$ cat src/rtl/hazard_ctrl.sv
// hazard_ctrl: interlock and forwarding controller for a 5-stage pipeline
// (IFU -> decode -> exec -> mem -> write). Branches and operands resolve in
// decode, so forwarding selects feed the ID stage. A small RUN/MD_BUSY state
// machine holds the pipe while a multi-cycle mul/div op occupies exec.
//
// Build option: define HAZARD_FWD_EN to enable operand forwarding. When it is
// undefined, fwd_a/fwd_b stay 00 and every RAW match against EX, MEM or WB
// stalls decode until the producer has written the register file.
//
// Mul/div timing: the op occupies EX for MD_CYCLES cycles. The pipe is held
// for the first MD_CYCLES-1 of them (the RUN entry cycle plus the MD_BUSY
// cycles with cnt != 0). The MD_BUSY cycle with cnt == 0 is the op's last EX
// cycle: it is not held, so the op drains to MEM at the next edge and the
// state machine is back in RUN before ex_muldiv can be seen again.
module hazard_ctrl #(
    parameter int MD_CYCLES = 4,
    parameter int CNT_W     = 4
) (
    input  logic       clock,
    input  logic       reset,
    input  logic [4:0] id_rs1,
    input  logic [4:0] id_rs2,
    input  logic       id_use1,
    input  logic       id_use2,
    input  logic [4:0] ex_rw,
    input  logic       ex_regwrite,
    input  logic       ex_muldiv,
    input  logic [4:0] mem_rw,
    input  logic       mem_regwrite,
    input  logic       mem_mem2reg,
    input  logic [4:0] wb_rw,
    input  logic       wb_regwrite,
    output logic       pc_stall,
    output logic       ifid_stall,
    output logic       idex_bubble,
    output logic       ex_hold,
    output logic       exmem_bubble,
    output logic [1:0] fwd_a,
    output logic [1:0] fwd_b,
    output logic       md_busy
);

    typedef enum logic {
        RUN     = 1'b0,
        MD_BUSY = 1'b1
    } state_t;

    localparam logic [CNT_W-1:0] MD_LOAD = CNT_W'(MD_CYCLES - 2);

    localparam logic [1:0] FWD_RF  = 2'b00;
    localparam logic [1:0] FWD_MEM = 2'b01;
    localparam logic [1:0] FWD_WB  = 2'b10;

    state_t           state;
    state_t           state_nxt;
    logic [CNT_W-1:0] cnt;
    logic [CNT_W-1:0] cnt_nxt;

    logic ex_hit1, ex_hit2, mem_hit1, mem_hit2, wb_hit1, wb_hit2;
    logic ex_hit, mem_hit, wb_hit, load_hit;
    logic busy_stall;
    logic haz_stall;
    logic [1:0] fwd_a_sel;
    logic [1:0] fwd_b_sel;

    // RAW match of one ID source against one producer; r0 never hazards.
    function automatic logic raw_match(input logic       use_src,
                                       input logic [4:0] rs,
                                       input logic       regwrite,
                                       input logic [4:0] rw);
        raw_match = use_src & regwrite & (rs == rw) & (rs != 5'd0);
    endfunction

    // State and mul/div counter register.
    always_ff @(posedge clock) begin
        if (reset) begin
            state <= RUN;
            cnt   <= '0;
        end else begin
            state <= state_nxt;
            cnt   <= cnt_nxt;
        end
    end

    // Next state: enter MD_BUSY on a mul/div in RUN; ex_muldiv is ignored in MD_BUSY.
    always_comb begin
        state_nxt = state;
        cnt_nxt   = cnt;
        case (state)
            RUN: begin
                if (ex_muldiv) begin
                    state_nxt = MD_BUSY;
                    cnt_nxt   = MD_LOAD;
                end
            end
            MD_BUSY: begin
                if (cnt == '0) begin
                    state_nxt = RUN;
                end else begin
                    cnt_nxt = cnt - CNT_W'(1);
                end
            end
            default: begin
                state_nxt = RUN;
                cnt_nxt   = '0;
            end
        endcase
    end

    // Hazard detection and forwarding selects for the ID operands.
    always_comb begin
        ex_hit1  = raw_match(id_use1, id_rs1, ex_regwrite, ex_rw);
        ex_hit2  = raw_match(id_use2, id_rs2, ex_regwrite, ex_rw);
        mem_hit1 = raw_match(id_use1, id_rs1, mem_regwrite, mem_rw);
        mem_hit2 = raw_match(id_use2, id_rs2, mem_regwrite, mem_rw);
        wb_hit1  = raw_match(id_use1, id_rs1, wb_regwrite, wb_rw);
        wb_hit2  = raw_match(id_use2, id_rs2, wb_regwrite, wb_rw);

        ex_hit   = ex_hit1 | ex_hit2;
        mem_hit  = mem_hit1 | mem_hit2;
        wb_hit   = wb_hit1 | wb_hit2;
        // Load data is not available until WB, so a MEM load match must stall.
        load_hit = mem_hit & mem_mem2reg;

`ifdef HAZARD_FWD_EN
        haz_stall = ex_hit | load_hit;
        // Nearest producer first: MEM ALU result beats the WB bus.
        if (mem_hit1 && !mem_mem2reg) begin
            fwd_a_sel = FWD_MEM;
        end else if (wb_hit1) begin
            fwd_a_sel = FWD_WB;
        end else begin
            fwd_a_sel = FWD_RF;
        end
        if (mem_hit2 && !mem_mem2reg) begin
            fwd_b_sel = FWD_MEM;
        end else if (wb_hit2) begin
            fwd_b_sel = FWD_WB;
        end else begin
            fwd_b_sel = FWD_RF;
        end
`else
        // Without forwarding, decode waits until the producer has left WB
        // (load_hit is already covered by mem_hit here).
        haz_stall = ex_hit | load_hit | mem_hit | wb_hit;
        fwd_a_sel = FWD_RF;
        fwd_b_sel = FWD_RF;
`endif

        busy_stall = ((state == RUN) && ex_muldiv) ||
                     ((state == MD_BUSY) && (cnt != '0));
    end

    // Output decode: reset forces all zero, mul/div hold wins over ID hazards.
    always_comb begin
        pc_stall     = 1'b0;
        ifid_stall   = 1'b0;
        idex_bubble  = 1'b0;
        ex_hold      = 1'b0;
        exmem_bubble = 1'b0;
        md_busy      = 1'b0;
        fwd_a        = FWD_RF;
        fwd_b        = FWD_RF;
        if (!reset) begin
            fwd_a = fwd_a_sel;
            fwd_b = fwd_b_sel;
            if (busy_stall) begin
                // ID/EX is held rather than bubbled so the mul/div op stays in EX.
                md_busy      = 1'b1;
                pc_stall     = 1'b1;
                ifid_stall   = 1'b1;
                ex_hold      = 1'b1;
                exmem_bubble = 1'b1;
            end else if (haz_stall) begin
                pc_stall    = 1'b1;
                ifid_stall  = 1'b1;
                idex_bubble = 1'b1;
            end
        end
    end

endmodule
$ cat config.mk
export PLATFORM = asap7
export DESIGN_NAME = hazard_ctrl
export DESIGN_NICKNAME = d
export VERILOG_FILES = /design/src/rtl/hazard_ctrl.sv
export SDC_FILE = /design/constraint.sdc
export NUM_CORES = 1
export LEC_CHECK = 0
export ABC_AREA = 1
export BUFFER_PORTS_ARGS = -buffer_cell BUFx2_ASAP7_75t_R
export CAP_MARGIN = 30
export CORE_MARGIN = 1
export CORE_UTILIZATION = 35
export CORNER = WC
export CTS_CLUSTER_DIAMETER = 5
export CTS_CLUSTER_SIZE = 16
export DETAILED_ROUTE_END_ITERATION = 7
export GPL_TIMING_DRIVEN = 0
export PLACE_DENSITY = 0.61
export SLEW_MARGIN = 20
export SYNTH_ARGS = -nofsm -noshare
export SYNTH_HDL_FRONTEND = slang
export SYNTH_SLANG_ARGS = --single-unit
export TNS_END_PERCENT = 5
$ cat constraint.sdc
# times in ps, capacitances in fF
create_clock -name clock -period 455 [get_ports clock]
set_input_delay 68.25 -clock clock [delete_from_list [all_inputs] [get_ports clock]]
set_output_delay 68.25 -clock clock [all_outputs]
set_load 5 [all_outputs]
# == Word level (Yosys, flattened, before mapping) ==
# Cells that the tools add are included.
# W data, S select, Z words.
# totals
reg_bits,5
in_bits,34
out_inout_bits,10
elab_cells,58
# classes
addsub,1
eq_ne,8
muxes,13
n_bitwise,26
n_reduce_logical,8
# op_table
op,count
$eq A5 B5 Y1,6
$and A1 B1 Y1,19
$reduce_bool A5 Y1,2
$mux W1,9
$mux W4,2
$pmux W4 S2,1
$or A1 B1 Y1,6
$logic_not A4 Y1,1
$ne A2 B2 Y1 const B,2
$reduce_bool A4 Y1,1
$sub A4 B1 Y4 const B,1
$logic_and A1 B1 Y1,2
$pmux W1 S2,1
$reduce_and A2 Y1,1
$logic_or A1 B1 Y1,1
$not A1 Y1,1

# == Logic depth before layout (Yosys ltp) ==
# Gate-level depths: netlist (run 1).
# logic_depth
word_depth,11
mapped_depth,8
mapped_depth_nobuf,7

# == Least setup slack after synthesis (run 1) ==
# OpenSTA, ideal clock, no wires.
# synth_path
path_type,reg2out
from,register cnt[0]
to,output port pc_stall
t_arrival_ps,397.1
required_ps,386.8
path_slack_ps,-10.3
path_stages_with_launch,9
path_buffers,1
cell_sequence,DFFHQNx1 NAND2x2 NOR2x1 AO21x2 AND2x4 NOR2x2 INVx1 NAND2x1 BUFx2
# synth_via
elab_chain_cells,5
# synth_rtl
element,line_no,text
from (decl),56,logic [CNT_W-1:0] cnt;
from (signal assigned),81,cnt <= cnt_nxt;
$reduce_bool A4 Y1,151,((state == MD_BUSY) && (cnt != '0));
$logic_and A1 B1 Y1,151,
$logic_or A1 B1 Y1,150,busy_stall = ((state == RUN) && ex_muldiv) ||
$mux W1 (2 in a row),-,
to (decl),33,"output logic pc_stall,"
# Every way passes these cells.

# == Final worst setup path (run 1) ==
# layout_path
from,register cnt[1]
to,output port pc_stall
# layout_via
elab_chain_cells,5
# layout_rtl
element,line_no,text
$reduce_bool A4 Y1,151,
$logic_and A1 B1 Y1,151,
$logic_or A1 B1 Y1,150,
$mux W1,167,if (busy_stall) begin
$mux W1,164,if (!reset) begin
# Every way passes these cells.

==> impl_metrics.env, run 1 <==
export IMPL_outcome="complete, no violations"
export IMPL_htree_levels=1
export IMPL_seq_power_share_pct=21.3
export IMPL_switchingPower_uw=19.0
export IMPL_maxSlewViolCount=0
export IMPL_cts_buffer_depth=2
export IMPL_wl_m4_um=22
export IMPL_yosys_area_share_simple_pct=36.9
export IMPL_slew_headroom_pct=79.8
export IMPL_grt_max_degree=6
export IMPL_vias_per_cell=4.90
export IMPL_synth_adder_area_share_pct=0
export IMPL_insertedDiodeCount=0
export IMPL_port_buffers=37
export IMPL_first_global_vias=1084
export IMPL_worst_ep_required_time_ps=387
export IMPL_comb_power_share_pct=59.0
export IMPL_power_density_nw_per_um2=2990
export IMPL_cp_start_kind="register"
export IMPL_synth_seq_area_share_pct=11.1
export IMPL_cellLeakagePower_nw=205
export IMPL_synth_top_area_share_pct=25.6
export IMPL_grt_overflow_total=0
export IMPL_crit_fanout=4
export IMPL_setup_viol=0
export IMPL_syn_area_sq_um=13.2
export IMPL_cp_end_kind="output port"
export IMPL_ir_drop_v=0.000653
export IMPL_cts_buffers=3
export IMPL_dp_hpwl_um=229
export IMPL_clk_pin_slew_ps=18
export IMPL_p_clk_share_pct=19.7
export IMPL_critPathKind="reg2out"
export IMPL_wl_m3_um=112
export IMPL_fill_cells=208
export IMPL_die_w_um=8.13
export IMPL_synth_most_common_cell="XNOR2x2"
export IMPL_area_growth_pct=38.6
export IMPL_grt_first_pass_wirelength_um=422
export IMPL_synth_warning_count=1
export IMPL_synth_compound_gate_area_share_pct=7.54
export IMPL_drc=0
export IMPL_first_pass_iters=2
export IMPL_die_y_um=8.13
export IMPL_worstHoldPathType="in2reg"
export IMPL_maxUsedRoutingLayer="M5"
export IMPL_fin_util_pct=50.3
export IMPL_hold_viol_final=0
export IMPL_drive_above_1_share_pct=64.3
export IMPL_synthArstFlopShare_pct=0
export IMPL_dominantRegCellSynth="DFFHQNx1"
export IMPL_fmax_mhz=2250
export IMPL_ioPinCount=44
export IMPL_synth_comb_area_leader="simple AND/OR/NAND/NOR gates"
export IMPL_synth_cell_types=24
export IMPL_num_rows=22
export IMPL_synth_commonest_cells="XNOR2x2, NOR2x1, NAND2x1, BUFx2, XOR2x2"
export IMPL_yosys_register_bits=5
export IMPL_syn_avg_cell_area_sq_um=0.124
export IMPL_cts_hold_buf=0
export IMPL_rsz0062_at_grt="true"
export IMPL_arrival_ps=377
export IMPL_clk_latency_ps=51
export IMPL_synth_area_top_cells="XNOR2x2, DFFHQNx1, XOR2x2, NOR2x1, NAND2x1"
export IMPL_coreArea_sq_um=36.2
export IMPL_grt_total_usage_pct=4.98
export IMPL_gp_congestion=0.488
export IMPL_p_int_uw=35.2
export IMPL_cap_violations=0
export IMPL_syn_inst=106
export IMPL_final_setup_skew_ps=2.29
export IMPL_die_area_sq_um=66.1
export IMPL_synth_xor_area_share_pct=36.6
export IMPL_antenna_left=0
export IMPL_yosysTopAreaCell="XNOR2x2"
export IMPL_wirelength_um=246
export IMPL_drt_iter0_drc=1
export IMPL_cts_sinks=5
export IMPL_wl_per_cell_um=1.22
export IMPL_sw_frac_of_total_pct=35.0
export IMPL_fin_tns_setup_ps=0
export IMPL_tritoncts="done"
export IMPL_num_vias=984
export IMPL_initial_core_util_pct=36.3
export IMPL_clockRootBuffer="BUFx2"
export IMPL_nNetsFinal=192
export IMPL_m2Wirelength_um=84
export IMPL_fin_crit_sh_pct=97.9
export IMPL_period_minus_slack_ps=445
export IMPL_worstMarginPinSlew_ps=64.5
-- sequential cells by signal, indices dropped and copies added, names as in the netlist --
signal and flops:
cnt 4, state 1
-- area by class of cell --
class | instances | area, sq um | area share (%)
tie cells | 4 | 0.175 | 0.960
repair buffers | 44 | 3.28 | 18.0
clock buffers | 4 | 0.292 | 1.60
multi-input cells | 85 | 10.7 | 58.8
flip-flops and latches | 5 | 1.46 | 8.00
plain buffers | 9 | 0.671 | 3.68
well taps | 44 | 1.28 | 7.04
inverters | 6 | 0.350 | 1.92
-- stage by stage --
stage          setup WS, ps  instance area (sq um)  power (mW)  instances  hold slack, ps
6_report               9.63                   18.2      0.0544        201            47.4
4_1_cts                1.29                   18.2      0.0547        201            47.0
2_1_floorplan          13.0                   13.4      0.0341        109            88.6
3_5_place_dp           12.0                   17.3      0.0422        190             102
3_3_place_gp           15.9                   17.3      0.0419        190            98.4
5_1_grt               -6.45                   18.2      0.0566        201            46.4
-- critical path: stages (launching register included) --
cell      delay (ps)
DFFHQNx1          90
NAND2x2           31
NOR2x1            21
AO21x2            42
AND2x4            33
NOR2x2            21
INVx2             16
NAND2x2           18
BUFx3             27
BUFx6f            26
-- path summary, 6_finish.rpt --
kind,slack (ps),to,depth (start not counted),startpoint
max reg2reg,117,cnt[2],8,cnt[1]
min reg2reg,102,cnt[3],2,cnt[3]
min,47,cnt[2],2,reset
max,10,pc_stall,9,cnt[1]
-- layout by cell type, fill, tap and decap left out, types with 2 or more instances in the layout --
master,count
BUFx2,55
XNOR2x2,21
NOR2x1,14
NAND2x1,11
XOR2x2,9
NAND3x1,6
DFFHQNx1,5
INVx1,4
AND2x2,4
AOI21x1,4
TIELOx1,4
NAND2x2,2
AO21x2,2
NOR3x1,2
OR4x1,2
-- cell families after synthesis --
group                  count (synthesis)
flip-flops                             5
buffers and inverters                 15
AND/OR/NAND/NOR                       46
other                                  1
XOR/XNOR                              30
AO/OA/AOI/OAI                          9
-- power by group through the flow --
stage               registers, mW  clock network [mW]  logic (mW)
finish                     0.0116              0.0107      0.0321
global route               0.0116              0.0115      0.0335
CTS                        0.0116              0.0109      0.0322
detailed placement         0.0120                   0      0.0302
global placement           0.0119                   0      0.0300
floorplan                  0.0119                   0      0.0222
-- routing by layer --
layer,GRT usage (%),vias up
M2,8.92,483
M5,4.00,0
M3,9.45,51
M7,0,-
M1,-,426
M4,2.31,24
M6,0,0
-- timing repair --
item | in CTS | in global routing
setup buffers | 7 | 0
hold endpoints to repair | 0 | 0
pin swaps | 2 | 2
endpoints found under the setup margin | 4 | 2
gates cloned | 0 | 0
resized for setup | 3 | 1
Power figures use the tool's default switching activity.
==> inputs of run 2 (changes only) <==
--- a/config.mk
+++ b/config.mk
@@ -10,2 +10,4 @@
 export CAP_MARGIN = 30
+export CELL_PAD_IN_SITES_DETAIL_PLACEMENT = 1
+export CELL_PAD_IN_SITES_GLOBAL_PLACEMENT = 1
 export CORE_MARGIN = 1
@@ -17,3 +19,3 @@
 export GPL_TIMING_DRIVEN = 0
-export PLACE_DENSITY = 0.61
+export PLACE_DENSITY = 0.78
 export SLEW_MARGIN = 20
==> constraint.sdc (replaced) <==
# times in ps, capacitances in fF
create_clock -name clock -period 455 [get_ports clock]
set_input_delay 45.5 -clock clock [delete_from_list [all_inputs] [get_ports clock]]
set_output_delay 45.5 -clock clock [all_outputs]
set_load 5 [all_outputs]
==> impl_metrics.env, run 2 (synthesized netlist as in run 1, its figures left out) <==
export IMPL_outcome="complete, no violations"
export IMPL_power_density_nw_per_um2=3010
export IMPL_cap_violations=0
export IMPL_clk_latency_ps=52
export IMPL_dp_hpwl_um=259
export IMPL_total_power_uw=55.3
export IMPL_crit_fanout=5
export IMPL_die_area_sq_um=66.1
export IMPL_gp_congestion=0.474
export IMPL_worstMarginPinSlew_ps=65.1
export IMPL_grt_first_pass_wirelength_um=474
export IMPL_num_rows=22
export IMPL_grt_overflow_total=0
export IMPL_grt_max_degree=6
export IMPL_drt_iter0_drc=11
export IMPL_cts_buffers=3
export IMPL_cts_sinks=5
export IMPL_maxSlewViolCount=0
export IMPL_worstHoldPathType="in2reg"
export IMPL_num_vias=1010
export IMPL_initial_core_util_pct=36.3
export IMPL_layout_commonest_cell="BUFx2"
export IMPL_clockRootBuffer="BUFx2"
export IMPL_ir_drop_v=0.000671
export IMPL_first_pass_iters=2
export IMPL_cp_start_kind="register"
export IMPL_htree_levels=1
export IMPL_wirelength_um=279
export IMPL_nNetsFinal=195
export IMPL_coreArea_sq_um=36.2
export IMPL_clk_pin_slew_ps=19
export IMPL_first_global_vias=1137
export IMPL_cellLeakagePower_nw=205
export IMPL_fmax_mhz=2280
export IMPL_hold_viol_final=0
export IMPL_final_setup_skew_ps=2.55
export IMPL_final_area_sq_um=18.4
export IMPL_cp_end_kind="output port"
export IMPL_arrival_ps=393
export IMPL_slew_headroom_pct=79.7
export IMPL_tritoncts="done"
export IMPL_cts_buffer_depth=2
export IMPL_area_growth_pct=39.6
export IMPL_fin_crit_sh_pct=96.3
export IMPL_port_buffers=37
export IMPL_cts_hold_buf=0
export IMPL_largestRegisters="cnt x4, state x1"
export IMPL_period_minus_slack_ps=438
export IMPL_die_y_um=8.13
export IMPL_drc=0
export IMPL_vias_per_cell=4.95
export IMPL_antenna_left=0
export IMPL_wl_per_cell_um=1.37
export IMPL_ioPinCount=44
export IMPL_insertedDiodeCount=0
export IMPL_largest_register="cnt"
export IMPL_drive_above_1_share_pct=63.7
export IMPL_largest_reg_flops=4
export IMPL_setup_viol=0
export IMPL_grt_total_usage_pct=5.57
export IMPL_placed_cell_area_sq_um=17.3
export IMPL_final_cell_mix="BUFx2, XNOR2x2, NOR2x1"
export IMPL_die_w_um=8.13
export IMPL_critPathKind="reg2out"
export IMPL_worst_ep_required_time_ps=410
[run 2: power by group]
part | total [mW] | switching (mW) | internal [mW]
logic | 0.0327 | 0.0147 | 0.0178
registers | 0.0116 | 0.000555 | 0.0110
clock network | 0.0110 | 0.00412 | 0.00684
total | 0.0553 | 0.0194 | 0.0356
[run 2: area by class of cell]
class / instances / area, sq um
fill: 271 / 17.9
sequential: 5 / 1.46
tie: 4 / 0.175
multi-input combinational: 85 / 10.7
timing repair buffer: 47 / 3.50
inverter: 6 / 0.335
tap: 44 / 1.28
clock buffer: 4 / 0.292
buffer: 9 / 0.656
[run 2: critical path, stage by stage, from the launching register on]
cell and delay, ps:
DFFHQNx1 91, NAND2x2 30, NOR2x1 23, AO21x2 43
AND2x4 35, NOR2x2 20, INVx1 16, NAND2x1 22
BUFx2 32, BUFx6f 27
[run 2: routing by layer]
metal  GRT usage (%)  up-vias  wire length, um
M4              2.75       25               23
M7                 0        -                0
M5              2.82        0               24
M3              12.1       49              138
M2              9.41      504               93
M1                 -      432                -
M6                 0        0                0
[run 2: through the flow]
step	setup WS, ps	util, %	std cells	hold WS (ps)	setup TNS [ps]
after floorplan	12.4	-	109	65.8	0
after global placement	44.3	47.6	190	80.7	0
after detailed placement	37.8	47.6	190	81.8	0
after CTS	5.51	49.1	197	23.6	0
after global routing	-2.13	50.6	204	25.9	-2.13
final	16.7	50.6	204	24.1	0
[run 2: what timing repair did]
item,CTS,global route
resized for setup,1,2
setup endpoints to repair,1,1
setup buffers,3,7
pin swaps,1,2
[run 2: final timing paths]
path / start / to / slack, ps / depth (start not counted)
max: cnt[1] / pc_stall / 17 / 9
min: reset / cnt[2] / 24 / 2
max reg2reg: cnt[0] / cnt[2] / 118 / 8
min reg2reg: cnt[3] / cnt[3] / 104 / 2
==> inputs of run 3 (changes only) <==
- CTS_CLUSTER_SIZE: 16 -> 14
- PLACE_DENSITY: 0.78 -> 0.83
==> impl_metrics.env, run 3 (synthesized netlist as in run 1, its figures left out) <==
export IMPL_critPathKind="reg2out"
export IMPL_largestRegisters="cnt x4, state x1"
export IMPL_nNetsFinal=190
export IMPL_htree_levels=1
export IMPL_worst_ep_required_time_ps=410
export IMPL_r2r_start="cnt[1]"
export IMPL_fin_tns_setup_ps=0
export IMPL_gp_congestion=0.499
export IMPL_power_density_nw_per_um2=3000
export IMPL_die_w_um=8.13
export IMPL_first_global_vias=1071
export IMPL_period_minus_slack_ps=436
export IMPL_whs_ps=24.5
export IMPL_final_setup_skew_ps=2.49
export IMPL_setup_viol=0
export IMPL_cts_buffers=3
export IMPL_die_area_sq_um=66.1
export IMPL_arrival_ps=390
export IMPL_r2r_cells=7
export IMPL_cp_start_kind="register"
export IMPL_fin_util_pct=49.6
export IMPL_fmax_mhz=2300
export IMPL_maxSlewViolCount=0
export IMPL_slew_headroom_pct=79.6
export IMPL_cp_end_kind="output port"
export IMPL_cp_endpoint="ifid_stall"
export IMPL_die_y_um=8.13
export IMPL_worstMarginPinSlew_ps=65.4
export IMPL_critPathLaunch="cnt[0]"
export IMPL_r2r_end="cnt[0]"
export IMPL_fin_crit_sh_pct=95.7
export IMPL_max_stage_delay_ps=95
export IMPL_clk_latency_ps=52
export IMPL_outcome="complete, no violations"
export IMPL_port_buffers=37
export IMPL_fill_cells=275
export IMPL_grt_max_degree=6
export IMPL_first_pass_iters=2
export IMPL_grt_overflow_total=0
export IMPL_drive_above_1_share_pct=62.6
export IMPL_vias_per_cell=4.89
export IMPL_cellLeakagePower_nw=199
export IMPL_wl_per_cell_um=1.40
export IMPL_grt_first_pass_wirelength_um=462
export IMPL_largest_register="cnt"
export IMPL_grt_total_usage_pct=5.54
export IMPL_coreArea_sq_um=36.2
export IMPL_num_rows=22
export IMPL_critPathBufInv=2
export IMPL_wirelength_um=278
export IMPL_largest_reg_flops=4
export IMPL_crit_family="simple AND/OR/NAND/NOR gates"
export IMPL_cap_violations=0
export IMPL_hold_viol_final=0
export IMPL_critPathSlowestCell="DFFHQNx1"
export IMPL_area_growth_pct=36.6
export IMPL_crit_cells=8
export IMPL_drc=0
export IMPL_cts_hold_buf=0
export IMPL_ioPinCount=44
export IMPL_crit_fanout=5
export IMPL_antenna_left=0
export IMPL_layout_commonest_cell="BUFx2"
export IMPL_worstHoldPathType="in2reg"
export IMPL_tritoncts="done"
export IMPL_clockRootBuffer="BUFx2"
export IMPL_rsz0062_at_grt="false"
export IMPL_insertedDiodeCount=0
export IMPL_dp_hpwl_um=259
export IMPL_crit_chain="NAND2x2, NOR2x1, AO21x2, AND2x4, NOR2x2, INVx1, NAND2x1, BUFx2"
export IMPL_min_path_cells=2
export IMPL_cts_sinks=5
export IMPL_final_cell_mix="BUFx2, XNOR2x2, NOR2x1"
export IMPL_cts_buffer_depth=2
export IMPL_initial_core_util_pct=36.3
export IMPL_ir_drop_v=0.000679
export IMPL_drt_iter0_drc=5
export IMPL_clk_pin_slew_ps=19
export IMPL_num_vias=973
export IMPL_r2r_setup_slack_ps=140
[run 3: through the flow]
step	power [mW]	std cells	area (sq um)	worst slack (ps)
2_1_floorplan	0.0338	109	13.3	12.4
3_3_place_gp	0.0416	190	17.3	45.3
3_5_place_dp	0.0421	190	17.3	37.3
4_1_cts	0.0537	197	17.8	0.844
5_1_grt	0.0560	199	18.0	1.48
6_report	0.0539	199	18.0	19.5
[run 3: where the power goes]
part | switching [mW] | internal (mW) | total [mW]
registers | 0.000567 | 0.0110 | 0.0116
logic | 0.0144 | 0.0167 | 0.0313
clock network | 0.00411 | 0.00684 | 0.0110
[run 3: final cells by class]
class / count / area (sq um) / share of cell area [%]
Sequential cell: 5 / 1.46 / 8.12
Clock buffer: 4 / 0.292 / 1.62
Tap cell: 44 / 1.28 / 7.14
Tie cell: 4 / 0.175 / 0.974
Buffer: 8 / 0.583 / 3.25
Timing Repair Buffer: 43 / 3.18 / 17.7
Inverter: 6 / 0.335 / 1.87
Multi-Input combinational cell: 85 / 10.7 / 59.3
[run 3: worst min path at each step]
stage	from	slack (ps)	end
finish	reset	25	cnt[2]
global route	reset	25	cnt[2]
CTS	reset	24	cnt[2]
detailed placement	reset	82	cnt[2]
global placement	reset	80	cnt[2]
floorplan	ex_muldiv	66	cnt[3]
[run 3: metal layers]
layer | part of all wire, % | GRT usage (%) | vias up | routed length, um
M3 | 50 | 11.8 | 55 | 140
M6 | 0 | 0 | 0 | 0
M4 | 10 | 3.37 | 23 | 28
M2 | 32 | 9.36 | 473 | 89
M1 | - | - | 422 | -
M5 | 7.2 | 2.49 | 0 | 20
M7 | 0 | 0 | - | 0
[run 3: what timing repair did]
action / in CTS / in global routing
setup buffers: 3 / 3
setup endpoints to repair: 1 / 1
pin swaps: 1 / 2
resized for setup: 1 / 1
